File: src/rtl/field_serdes_tagged.sv
// Splits a WORD_W-bit word into NUM_FIELDS fields streamed LSB-field first, then
// publishes the fields re-packed field-0-first with TAG_VAL appended as the LSB.
module field_serdes_tagged #(
    parameter int   FIELD_W    = 2,
    parameter int   NUM_FIELDS = 4,
    parameter logic TAG_VAL    = 1'b1,
    localparam int  WORD_W     = FIELD_W * NUM_FIELDS,
    localparam int  IDX_W      = $clog2(NUM_FIELDS)
) (
    input  logic              clk,
    input  logic              rst_n,
    input  logic              in_valid,
    output logic              in_ready,
    input  logic [WORD_W-1:0] in_data,
    output logic              out_valid,
    input  logic              out_ready,
    output logic [FIELD_W-1:0] out_field,
    output logic [IDX_W-1:0]  out_idx,
    output logic              out_last,
    output logic [WORD_W:0]   number,
    output logic              number_valid
);

    typedef enum logic {IDLE, SEND} state_t;

    localparam logic [IDX_W-1:0] LAST_IDX = IDX_W'(NUM_FIELDS - 1);

    state_t                     state;
    logic [WORD_W-1:0]          shift_reg;
    logic [WORD_W-FIELD_W-1:0]  acc;
    logic [IDX_W-1:0]           idx;
    logic [WORD_W-1:0]          shift_next;
    logic [WORD_W-1:0]          acc_next;

    // The shift register drains to zero by the end of a word, so out_field reads 0 in IDLE.
    assign out_field  = shift_reg[FIELD_W-1:0];
    assign out_idx    = idx;
    assign shift_next = shift_reg >> FIELD_W;
    assign acc_next   = {acc, shift_reg[FIELD_W-1:0]};

    always_ff @(posedge clk or negedge rst_n) begin
        if (!rst_n) begin
            state        <= IDLE;
            shift_reg    <= '0;
            acc          <= '0;
            idx          <= '0;
            in_ready     <= 1'b1;
            out_valid    <= 1'b0;
            out_last     <= 1'b0;
            number       <= '0;
            number_valid <= 1'b0;
        end else begin
            number_valid <= 1'b0;
            case (state)
                IDLE: begin
                    if (in_valid && in_ready) begin
                        shift_reg <= in_data;
                        acc       <= '0;
                        idx       <= '0;
                        out_last  <= (LAST_IDX == '0);
                        out_valid <= 1'b1;
                        in_ready  <= 1'b0;
                        state     <= SEND;
                    end
                end
                SEND: begin
                    if (out_valid && out_ready) begin
                        shift_reg <= shift_next;
                        acc       <= acc_next[WORD_W-FIELD_W-1:0];
                        if (out_last) begin
                            // Final field: publish and reopen the input in the same cycle.
                            number       <= {acc_next, TAG_VAL};
                            number_valid <= 1'b1;
                            idx          <= '0;
                            out_last     <= 1'b0;
                            out_valid    <= 1'b0;
                            in_ready     <= 1'b1;
                            state        <= IDLE;
                        end else begin
                            idx      <= idx + 1'b1;
                            out_last <= ((idx + 1'b1) == LAST_IDX);
                        end
                    end
                end
                default: state <= IDLE;
            endcase
        end
    end

endmodule

File: config.mk
export PLATFORM = ihp-sg13g2
export DESIGN_NAME = field_serdes_tagged
export DESIGN_NICKNAME = d
export VERILOG_FILES = /design/src/rtl/field_serdes_tagged.sv
export SDC_FILE = /design/constraint.sdc
export NUM_CORES = 1
export LEC_CHECK = 0
export ABC_AREA = 1
export BUFFER_PORTS_ARGS = -buffer_cell sg13g2_buf_4
export CORE_MARGIN = 20
export CORE_UTILIZATION = 54
export CTS_CLUSTER_DIAMETER = 30
export DETAILED_ROUTE_END_ITERATION = 16
export MAX_ROUTING_LAYER = Metal4
export PLACE_DENSITY = 0.81
export SETUP_SLACK_MARGIN = 0.02
export SLEW_MARGIN = 20
export SYNTH_ARGS = -nofsm -noshare
export SYNTH_HDL_FRONTEND = slang
export SYNTH_SLANG_ARGS = --single-unit
File: constraint.sdc
create_clock -name clk -period 1.1 [get_ports clk]
set_clock_uncertainty 0.1 [all_clocks]
set_input_delay 0.275 -clock clk [delete_from_list [all_inputs] [get_ports clk]]
set_output_delay 0.275 -clock clk [all_outputs]
set_load 0.01 [all_outputs]
==> results of run 1 <==
-- synthesized netlist by cell type (all sizes together) --
| cell type | instances | area, sq um |
|---|---|---|
| a21oi | 8 | 72.6 |
| buf | 6 | 131 |
| dfrbpq | 30 | 1470 |
| inv | 21 | 132 |
| nand2 | 33 | 243 |
| nand2b | 3 | 27.2 |
| nand3 | 6 | 54.4 |
| nor2 | 11 | 83.5 |
| o21ai | 21 | 191 |
-- metal layers --
layer / routed length [um] / GRT usage, %
Metal4: 41 / 0
Metal3: 1630 / 8.42
Metal5: 0 / -
Metal2: 2200 / 14.0
-- worst max-delay path, cell delays in order (launching register included) --
cell and delay [ns]:
dfrbpq_2 0.25, nand3_1 0.11, buf_4 0.10, nor2_2 0.08
buf_1 0.14, nor2_1 0.05, a21oi_1 0.06
-- power groups by stage --
| stage | clock network [mW] | logic [mW] | registers, mW |
|---|---|---|---|
| after floorplan | 0 | 0.605 | 2.26 |
| after global placement | 0 | 1.01 | 2.26 |
| after detailed placement | 0 | 1.04 | 2.28 |
| after CTS | 0.415 | 1.06 | 2.26 |
| after global routing | 0.461 | 1.17 | 2.29 |
| final | 0.399 | 1.04 | 2.25 |
-- logic make-up (layout without fill, tap and decap cells) --
logic type	after synthesis	in the layout	share of synthesized area [%]
and+or+nand+nor	53	53	17.0
buffers and inverters	27	77	10.9
DFF	30	30	61.1
AOI/OAI and AO/OA	29	29	10.9
-- worst paths after layout --
path / startpoint / cells past startpoint / endpoint
max reg2reg: state / 6 / number[7]
min reg2reg: number[0] / 1 / number[0]
min in group asynchronous: rst_n / 1 / shift_reg[1]
max: state / 6 / number[7]
min: in_data[7] / 3 / shift_reg[7]
max in group asynchronous: rst_n / 2 / acc[4]
-- metrics by stage --
stage,setup TNS (ns),utilization [%],power (mW),instances,hold slack [ns]
final,0,73.2,3.69,189,0.114
after global routing,0,73.2,3.93,189,0.0886
after CTS,0,73.2,3.73,189,0.107
after detailed placement,-0.244,70.5,3.32,177,0.179
after global placement,0,70.5,3.27,177,0.174
after floorplan,0,-,2.87,139,0.166
-- what timing repair did --
action,CTS,global route
setup buffers,1,0
gates resized for setup,1,0
endpoints found under the setup margin,24,0
-- cell type report --
cell class              count  area (sq um)  share of cell area [%]
flip-flops and latches     30          1470                    50.2
repair buffers             45           566                    19.3
clock buffers               9          81.6                    2.78
inverters                  21           132                    4.51
multi-input cells          82           671                    22.9
clock inverters             2          10.9                   0.371
-- cell usage in the layout (no fill, tap or decap), drive strengths merged --
cell type  count
a21oi          8
buf           54
dfrbpq        30
inv           23
nand2         33
nand2b         3
nand3          6
nor2          11
o21ai         21
==> key figures, run 1 <==
Run status
  – Status: complete, no violations

Clock tree
  – CTS sink count: 30
  – Clk slew on worst S/H paths: 0.05 ns
  – CTS Hold Bufs: 0
  – Worst skew pair latency: 0.23 ns
  – H-tree Lvls: 3
  – Clock Tree Buf Depth: 2
  – Clock root cell: buf_2
  – CTS tree: built
  – Clock buffers created by TritonCTS: 9

STA
  – Max Clock Freq: 0.986 GHz
  – Unrepaired setup endpoints after global routing: false
  – Final WS setup: 0.0863 ns
  – Relative slew slack: 91.4%
  – Tcrit/Tclk final: 92.2%
  – Pins over their fanout limit: 0
  – Min Tclk post-route: 1.01 ns
  – Final setup violation count: 0
  – Final Slew Violations: 0
  – Worst slew pin tran: 0.216 ns
  – Fin. Hold Viols: 0

Yosys
  – Synth unique cells: 15
  – Syn_nets: 151
  – FF+latch count, synth: 30
  – Synth warnings: 1
  – Part of the Yosys area used for sequential elements: 61.1%
  – Syn Inst Count: 139
  – Synthesized area per cell: 17.3 sq um
  – Post-Syn Area: 2400 sq um

Global route
  – Initial antenna violation count: 0
  – Largest net degree at the start of global routing: 9
  – Grt total ovfl: 0
  – Vias in the first global route: 1079
  – Gr usage total: 7.56%
  – First-pass GRT wire length: 6550 um

Final layout
  – Max reg flops: 9
  – Fraction of layout cells with a size suffix above 1: 25.4%
  – Area Overhead vs Synth: 22.0%
  – Filler instances: 188
  – Design area: 2930 sq um
  – Ant. Diodes: 0
  – Fin nets: 201

Die
  – Chip width: 107 um
  – N_taps: 0
  – Core ar.: 4010 sq um
  – Initial Util: 60.0%
  – Num rows: 16
  – Die Ht: 107 um
  – Die Area: 11400 sq um
  – I/O pin cnt: 29

Power
  – VDD IR max: 11.1 mV
  – Logic pwr share: 28.2%
  – Power share of the sequential group: 61.0%
  – Sw power: 920 uW
  – Pwr/cell area: 1260 nW/um^2
  – P_leak: 84.8 nW
  – Clock power frac: 10.8%
  – Switch share: 24.9%
  – Power Internal: 2.77 mW

Place
  – Pre-CTS WS: -0.0448 ns
  – Post-DP Area: 2830 sq um
  – DPL Wire Length: 3080 um
  – Placer Congestion: 0.610
  – IO buf count: 28

Routing
  – Via count: 1000
  – 1st-pass router iterations: 4
  – Vias per cell: 5.29
  – Avg WL per Cell: 20.5 um
  – DR DRC count: 0
  – DRT iter0 DRCs: 36
  – Routed WL: 3880 um
  – Final ANT Viol Nets: 0

Setup path
  – WP data required: 1.10 ns
  – Crit path arrival time: 1.01 ns
  – Setup CP Type: register to register
  – CP startpoint kind: register
  – R2r setup slk: 0.09 ns
  – Crit. End Element: register
  – Worst-path maximum fanout: 6

Worst hold path
  – Tightest Hold Check Type: input port to register

Job
  – Max-cap check violation count: 0
No activity file was read; power rests on OpenSTA's default activity.
==> inputs of run 2 (changes only) <==
--- a/config.mk
+++ b/config.mk
@@ -5,14 +5,14 @@
 export SDC_FILE = /design/constraint.sdc
 export NUM_CORES = 1
 export LEC_CHECK = 0
-export ABC_AREA = 1
+export ABC_AREA = 0
 export BUFFER_PORTS_ARGS = -buffer_cell sg13g2_buf_4
 export CORE_MARGIN = 20
-export CORE_UTILIZATION = 54
+export CORE_UTILIZATION = 53
 export CTS_CLUSTER_DIAMETER = 30
 export DETAILED_ROUTE_END_ITERATION = 16
 export MAX_ROUTING_LAYER = Metal4
-export PLACE_DENSITY = 0.81
+export PLACE_DENSITY = 0.79
 export SETUP_SLACK_MARGIN = 0.02
 export SLEW_MARGIN = 20
 export SYNTH_ARGS = -nofsm -noshare
==> key figures, run 2 <==
Routing
  – Via count: 918
  – 1st-pass router iterations: 4
  – Final ANT Viol Nets: 0
  – Vias per cell: 5.43
  – Routed WL: 3850 um
  – Avg WL per Cell: 22.8 um
  – DR DRC count: 0
  – DRT iter0 DRCs: 51

Final layout
  – Fraction of layout cells with a size suffix above 1: 29.6%
  – Area Overhead vs Synth: 24.8%
  – Filler instances: 200
  – Max reg flops: 9
  – Commonest non-fill, non-tap cells in the layout: 29 x dfrbpq_1, 29 x buf_4, 17 x o21ai_1, 17 x buf_1, 16 x inv_1
  – Fin nets: 181
  – Final Core Density: 69.5%
  – Ant. Diodes: 0

Yosys
  – Simple-gate area share of the yosys netlist: 10.5%
  – Post-synthesis xor/xnor area fraction: 0%
  – Top cell type by total area after synthesis: dfrbpq_1
  – Synth top area share: 61.6%
  – Synth warnings: 1
  – Compound-cell area share of the yosys netlist: 8.21%
  – Cell with the most instances after synthesis: dfrbpq_1
  – Top post-synthesis cells by area: dfrbpq_1 62%, mux2_1 6.8%, o21ai_1 6.5%, mux2_2 5.0%, nand2_1 4.3%
  – Synthesized area per cell: 20.6 sq um
  – Part of the Yosys area used for sequential elements: 61.6%
  – Synth unique cells: 23
  – Post-Syn Area: 2390 sq um
  – Syn_nets: 128
  – Main combinational cell family by area after synthesis: multiplexers
  – Most common library cells after synthesis: 30 x dfrbpq_1, 17 x o21ai_1, 14 x inv_1, 14 x nand2_1, 9 x mux2_1
  – FF+latch count, synth: 30
  – Dominant synthesized flop cell: dfrbpq_1
  – Syn Inst Count: 116
  – Mux cell area share after synthesis: 11.9%

Setup path
  – Worst-path maximum fanout: 5
  – Worst R2R Start: in_ready
  – Crit. End Element: output pin
  – Setup CP Type: register to output pin
  – CP startpoint kind: register
  – Origin of the worst setup path: out_valid
  – Worst r2r path cells: 5
  – Crit path arrival time: 0.64 ns
  – R2r endpoint: shift_reg[2]
  – End point of the critical path: out_valid
  – WP data required: 0.72 ns
  – R2r setup slk: 0.09 ns

Die
  – Initial Util: 55.7%
  – Num rows: 17
  – I/O pin cnt: 29
  – Core ar.: 4290 sq um
  – Die Ht: 107 um
  – N_taps: 0
  – Die Area: 11500 sq um
  – Chip width: 107 um

Place
  – Placer Congestion: 0.656
  – DPL Wire Length: 3140 um
  – IO buf count: 28

Clock tree
  – CTS sink count: 30
  – Worst skew pair latency: 0.22 ns
  – CTS tree: built
  – Clock Tree Buf Depth: 2
  – Clk slew on worst S/H paths: 0.05 ns
  – H-tree Lvls: 3
  – Clock buffers created by TritonCTS: 9
  – Clock root cell: buf_2

STA
  – Unrepaired setup endpoints after global routing: true
  – Worst slew pin tran: 0.230 ns
  – Final setup violation count: 0
  – Tcrit/Tclk final: 92.5%
  – Max Clock Freq: 0.983 GHz
  – Pins over their fanout limit: 0
  – Min Tclk post-route: 1.02 ns
  – Relative slew slack: 90.8%
  – Fin. Hold Viols: 0
  – Final Slew Violations: 0

Worst hold path
  – Tightest Hold Check Type: input port to register

Job
  – Max-cap check violation count: 0

Global route
  – First-pass GRT wire length: 6150 um
  – Vias in the first global route: 1012
  – Grt total ovfl: 0
  – Initial antenna violation count: 0
  – Gr usage total: 7.21%
  – Largest net degree at the start of global routing: 9

Power
  – P_leak: 102 nW
  – Pwr/cell area: 655 nW/um^2
  – Power Total: 1.95 mW
  – VDD IR max: 4.06 mV

Run status
  – Status: complete, no violations
==> run 2: cell count changes after synthesis, sizes merged, moves of 2 or more <==
cell   change
inv        -7
o21ai      -4
mux2      +15
nand3      -3
a21oi      -5
nor2      -11
nand2     -19
buf        +2
==> run 2: stage by stage <==
stage	instances	worst slack (ns)	area (sq um)	hold WS [ns]	setup TNS (ns)
final	169	0.0830	2980	0.126	0
after CTS	168	0.0295	2970	0.116	0
after global routing	169	0.0121	2980	0.109	0
after floorplan	116	0.0751	2390	0.162	0
after global placement	157	0.00789	2880	0.165	0
after detailed placement	157	-0.0398	2880	0.180	-0.207
==> run 2: worst min path at each step <==
stage	cells after the start	slack, ns	endpoint	startpoint
after floorplan	2	0.16	acc[2]	acc[0]
after global placement	2	0.17	acc[4]	acc[2]
after detailed placement	2	0.18	number[8]	number[8]
after CTS	3	0.12	shift_reg[6]	in_data[6]
after global routing	1	0.11	in_ready	rst_n
final	3	0.13	shift_reg[6]	in_data[6]
==> run 2: timing repair <==
item | CTS | global route
setup buffers | 0 | 1
hold endpoints to repair | 0 | 0
hold buffers | 0 | 0
gates resized for setup | 0 | 1
endpoints found under the setup margin | 0 | 15
==> run 2: logic make-up (layout without fill, tap and decap cells) <==
kind of cell | count (synthesis) | count (layout)
AOI/OAI and AO/OA | 21 | 21
buffers and inverters | 22 | 75
DFF | 30 | 30
and+or+nand+nor | 28 | 28
muxes | 15 | 15
==> run 2: final cells by class <==
cell class / count / area (sq um) / area share [%]
Clock buffer: 9 / 81.6 / 2.74
Clock inverter: 2 / 10.9 / 0.365
Inverter: 14 / 76.2 / 2.56
Multi-Input combinational cell: 64 / 729 / 24.5
Sequential cell: 30 / 1470 / 49.4
Timing Repair Buffer: 50 / 610 / 20.5
==> run 2: where the power goes <==
| part | internal [mW] | total (mW) | switching, mW |
|---|---|---|---|
| Sequential | 1.47 | 1.48 | 0.00979 |
| Clock | 0.165 | 0.393 | 0.228 |
| Combinational | 0.0473 | 0.0794 | 0.0321 |
==> run 2: routing by layer <==
layer	wire length [um]	share of wire, %	track usage (%)
Metal2	2150	56	14.0
Metal3	1640	43	7.51
Metal5	0	0	-
Metal4	57	1.5	0
==> run 2: critical path, cell delays in order (launching register included) <==
cell and delay (ns):
dfrbpq_2 0.21, buf_1 0.10, buf_4 0.10
==> inputs of run 3 (changes only) <==
--- a/config.mk
+++ b/config.mk
@@ -5,14 +5,15 @@
 export SDC_FILE = /design/constraint.sdc
 export NUM_CORES = 1
 export LEC_CHECK = 0
-export ABC_AREA = 0
+export ABC_AREA = 1
 export BUFFER_PORTS_ARGS = -buffer_cell sg13g2_buf_4
 export CORE_MARGIN = 20
-export CORE_UTILIZATION = 53
+export CORE_UTILIZATION = 54
 export CTS_CLUSTER_DIAMETER = 30
 export DETAILED_ROUTE_END_ITERATION = 16
 export MAX_ROUTING_LAYER = Metal4
-export PLACE_DENSITY = 0.79
+export PLACE_DENSITY = 0.81
+export RECOVER_POWER = 25
 export SETUP_SLACK_MARGIN = 0.02
 export SLEW_MARGIN = 20
 export SYNTH_ARGS = -nofsm -noshare
==> constraint.sdc (replaced) <==
create_clock -name clk -period 0.98 [get_ports clk]
set_clock_uncertainty 0.1 [all_clocks]
set_input_delay 0.245 -clock clk [delete_from_list [all_inputs] [get_ports clk]]
set_output_delay 0.245 -clock clk [all_outputs]
set_load 0.01 [all_outputs]
==> key figures, run 3 (synthesis gave the netlist of run 1 again) <==
Run status
  – Status: finished with violations
  – Failing checks: setup timing

Die
  – Die Ht: 107 um
  – Die Area: 11400 sq um
  – N_taps: 0
  – Initial Util: 60.0%
  – Core ar.: 4010 sq um
  – I/O pin cnt: 29
  – Num rows: 16
  – Chip width: 107 um

Global route
  – First-pass GRT wire length: 6520 um
  – Vias in the first global route: 1081
  – Gr usage total: 7.68%
  – Initial antenna violation count: 0
  – Grt total ovfl: 0
  – Largest net degree at the start of global routing: 9

STA
  – Final Slew Violations: 0
  – Pins over their fanout limit: 0
  – Min Tclk post-route: 1.04 ns
  – Tcrit/Tclk final: 106%
  – Worst slew pin tran: 0.232 ns
  – Setup TNS: -0.836 ns
  – Unrepaired setup endpoints after global routing: true
  – Final setup violation count: 28
  – Max Clock Freq: 0.963 GHz
  – Fin. Hold Viols: 0
  – Final WS setup: -0.0581 ns
  – Relative slew slack: 90.8%

Final layout
  – Fin nets: 203
  – Commonest non-fill, non-tap cells in the layout: 28 x dfrbpq_1, 28 x buf_4, 21 x o21ai_1, 20 x nand2_1, 18 x inv_1
  – Max reg flops: 9
  – Fraction of layout cells with a size suffix above 1: 37.7%
  – Filler instances: 176
  – Design area: 3110 sq um
  – Area Overhead vs Synth: 29.4%
  – Ant. Diodes: 0

Routing
  – Vias per cell: 5.43
  – Final ANT Viol Nets: 0
  – Avg WL per Cell: 22.1 um
  – WL Metal4: 14 um
  – Routed WL: 4210 um
  – 1st-pass router iterations: 4
  – DR DRC count: 0
  – Metal2 wire length: 2460 um
  – Via count: 1038
  – Metal3 Wirelength: 1740 um
  – DRT iter0 DRCs: 54

Clock tree
  – Clock buffers created by TritonCTS: 9
  – Clk slew on worst S/H paths: 0.05 ns
  – CTS tree: built
  – CTS Hold Bufs: 0
  – H-tree Lvls: 3
  – Worst skew pair latency: 0.22 ns
  – Clock root cell: buf_2
  – CTS sink count: 30
  – Clock Tree Buf Depth: 2

Place
  – Post-DP Area: 2840 sq um
  – Pre-CTS WS: -0.0875 ns
  – DPL Wire Length: 3120 um
  – IO buf count: 28
  – Placer Congestion: 0.608

Setup path
  – CP startpoint kind: register
  – Setup CP Type: register to register
  – Crit. End Element: register
  – WP data required: 0.97 ns
  – Worst r2r path cells: 5
  – Crit path arrival time: 1.03 ns
  – R2r setup slk: -0.06 ns
  – Worst-path maximum fanout: 8
  – R2r endpoint: shift_reg[0]
  – Worst R2R Start: state

Power
  – Power Total: 4.40 mW
  – VDD IR max: 13.0 mV
  – Pwr/cell area: 1420 nW/um^2
  – P_leak: 80.0 nW

Worst hold path
  – HP Start: in_data[6]
  – Tightest Hold Check Type: input port to register
  – Hold depth: 3
  – Hold EP: shift_reg[6]

Job
  – Max-cap check violation count: 0
## run 3: changes by cell type in the layout (fill, tap and decap cells not counted), moves of 6 or more
cell,previous run,this run
nand2_2,0,13
mux2_1,9,0
mux2_2,6,0
nand2_1,14,20
nor2_2,0,6
## run 3: worst max-delay path, cell delays in order, from the launching register on
cell,delay (ns)
dfrbpq_2,0.24
nand3_1,0.17
nand2_2,0.17
buf_8,0.12
nand2_2,0.05
o21ai_1,0.05
## run 3: worst max-delay path by stage
stage | start | endpoint | cells after the start
floorplan | out_ready | number[1] | 5
global placement | out_ready | out_idx[1] | 7
detailed placement | out_ready | shift_reg[3] | 6
CTS | state | shift_reg[3] | 5
global route | state | shift_reg[0] | 5
finish | state | shift_reg[0] | 5
## run 3: cell type report
cell class / count / area (sq um) / area share [%]
Inverter: 21 / 142 / 4.55
Clock buffer: 9 / 81.6 / 2.63
Multi-Input combinational cell: 82 / 744 / 23.9
Sequential cell: 30 / 1470 / 47.4
Clock inverter: 2 / 10.9 / 0.350
Timing Repair Buffer: 47 / 659 / 21.2
## run 3: routing by layer
layer | part of all wire [%] | global-route usage [%] | vias to the layer above
Metal1 | - | - | 562
Metal2 | 58 | 15.1 | 472
Metal3 | 41 | 7.87 | 4
Metal4 | 0.33 | 0 | 0
Metal5 | 0 | - | -
## run 3: metrics by stage
step	cells	utilization (%)	hold WS (ns)
5_1_grt	191	77.6	0.0694
3_3_place_gp	177	70.8	0.174
4_1_cts	188	73.8	0.0810
2_1_floorplan	139	-	0.166
6_report	191	77.6	0.0899
3_5_place_dp	177	70.8	0.183
## run 3: power by group
| part | switching, mW | total, mW | internal, mW |
|---|---|---|---|
| clock network | 0.267 | 0.453 | 0.186 |
| logic | 0.687 | 1.41 | 0.720 |
| registers | 0.199 | 2.54 | 2.34 |
| total | 1.15 | 4.40 | 3.25 |
## run 3: repair_timing
action / CTS / global route
pin swaps: 3 / 4
setup endpoints to repair: 23 / 31
gates resized for setup: 7 / 26
setup buffers: 1 / 3
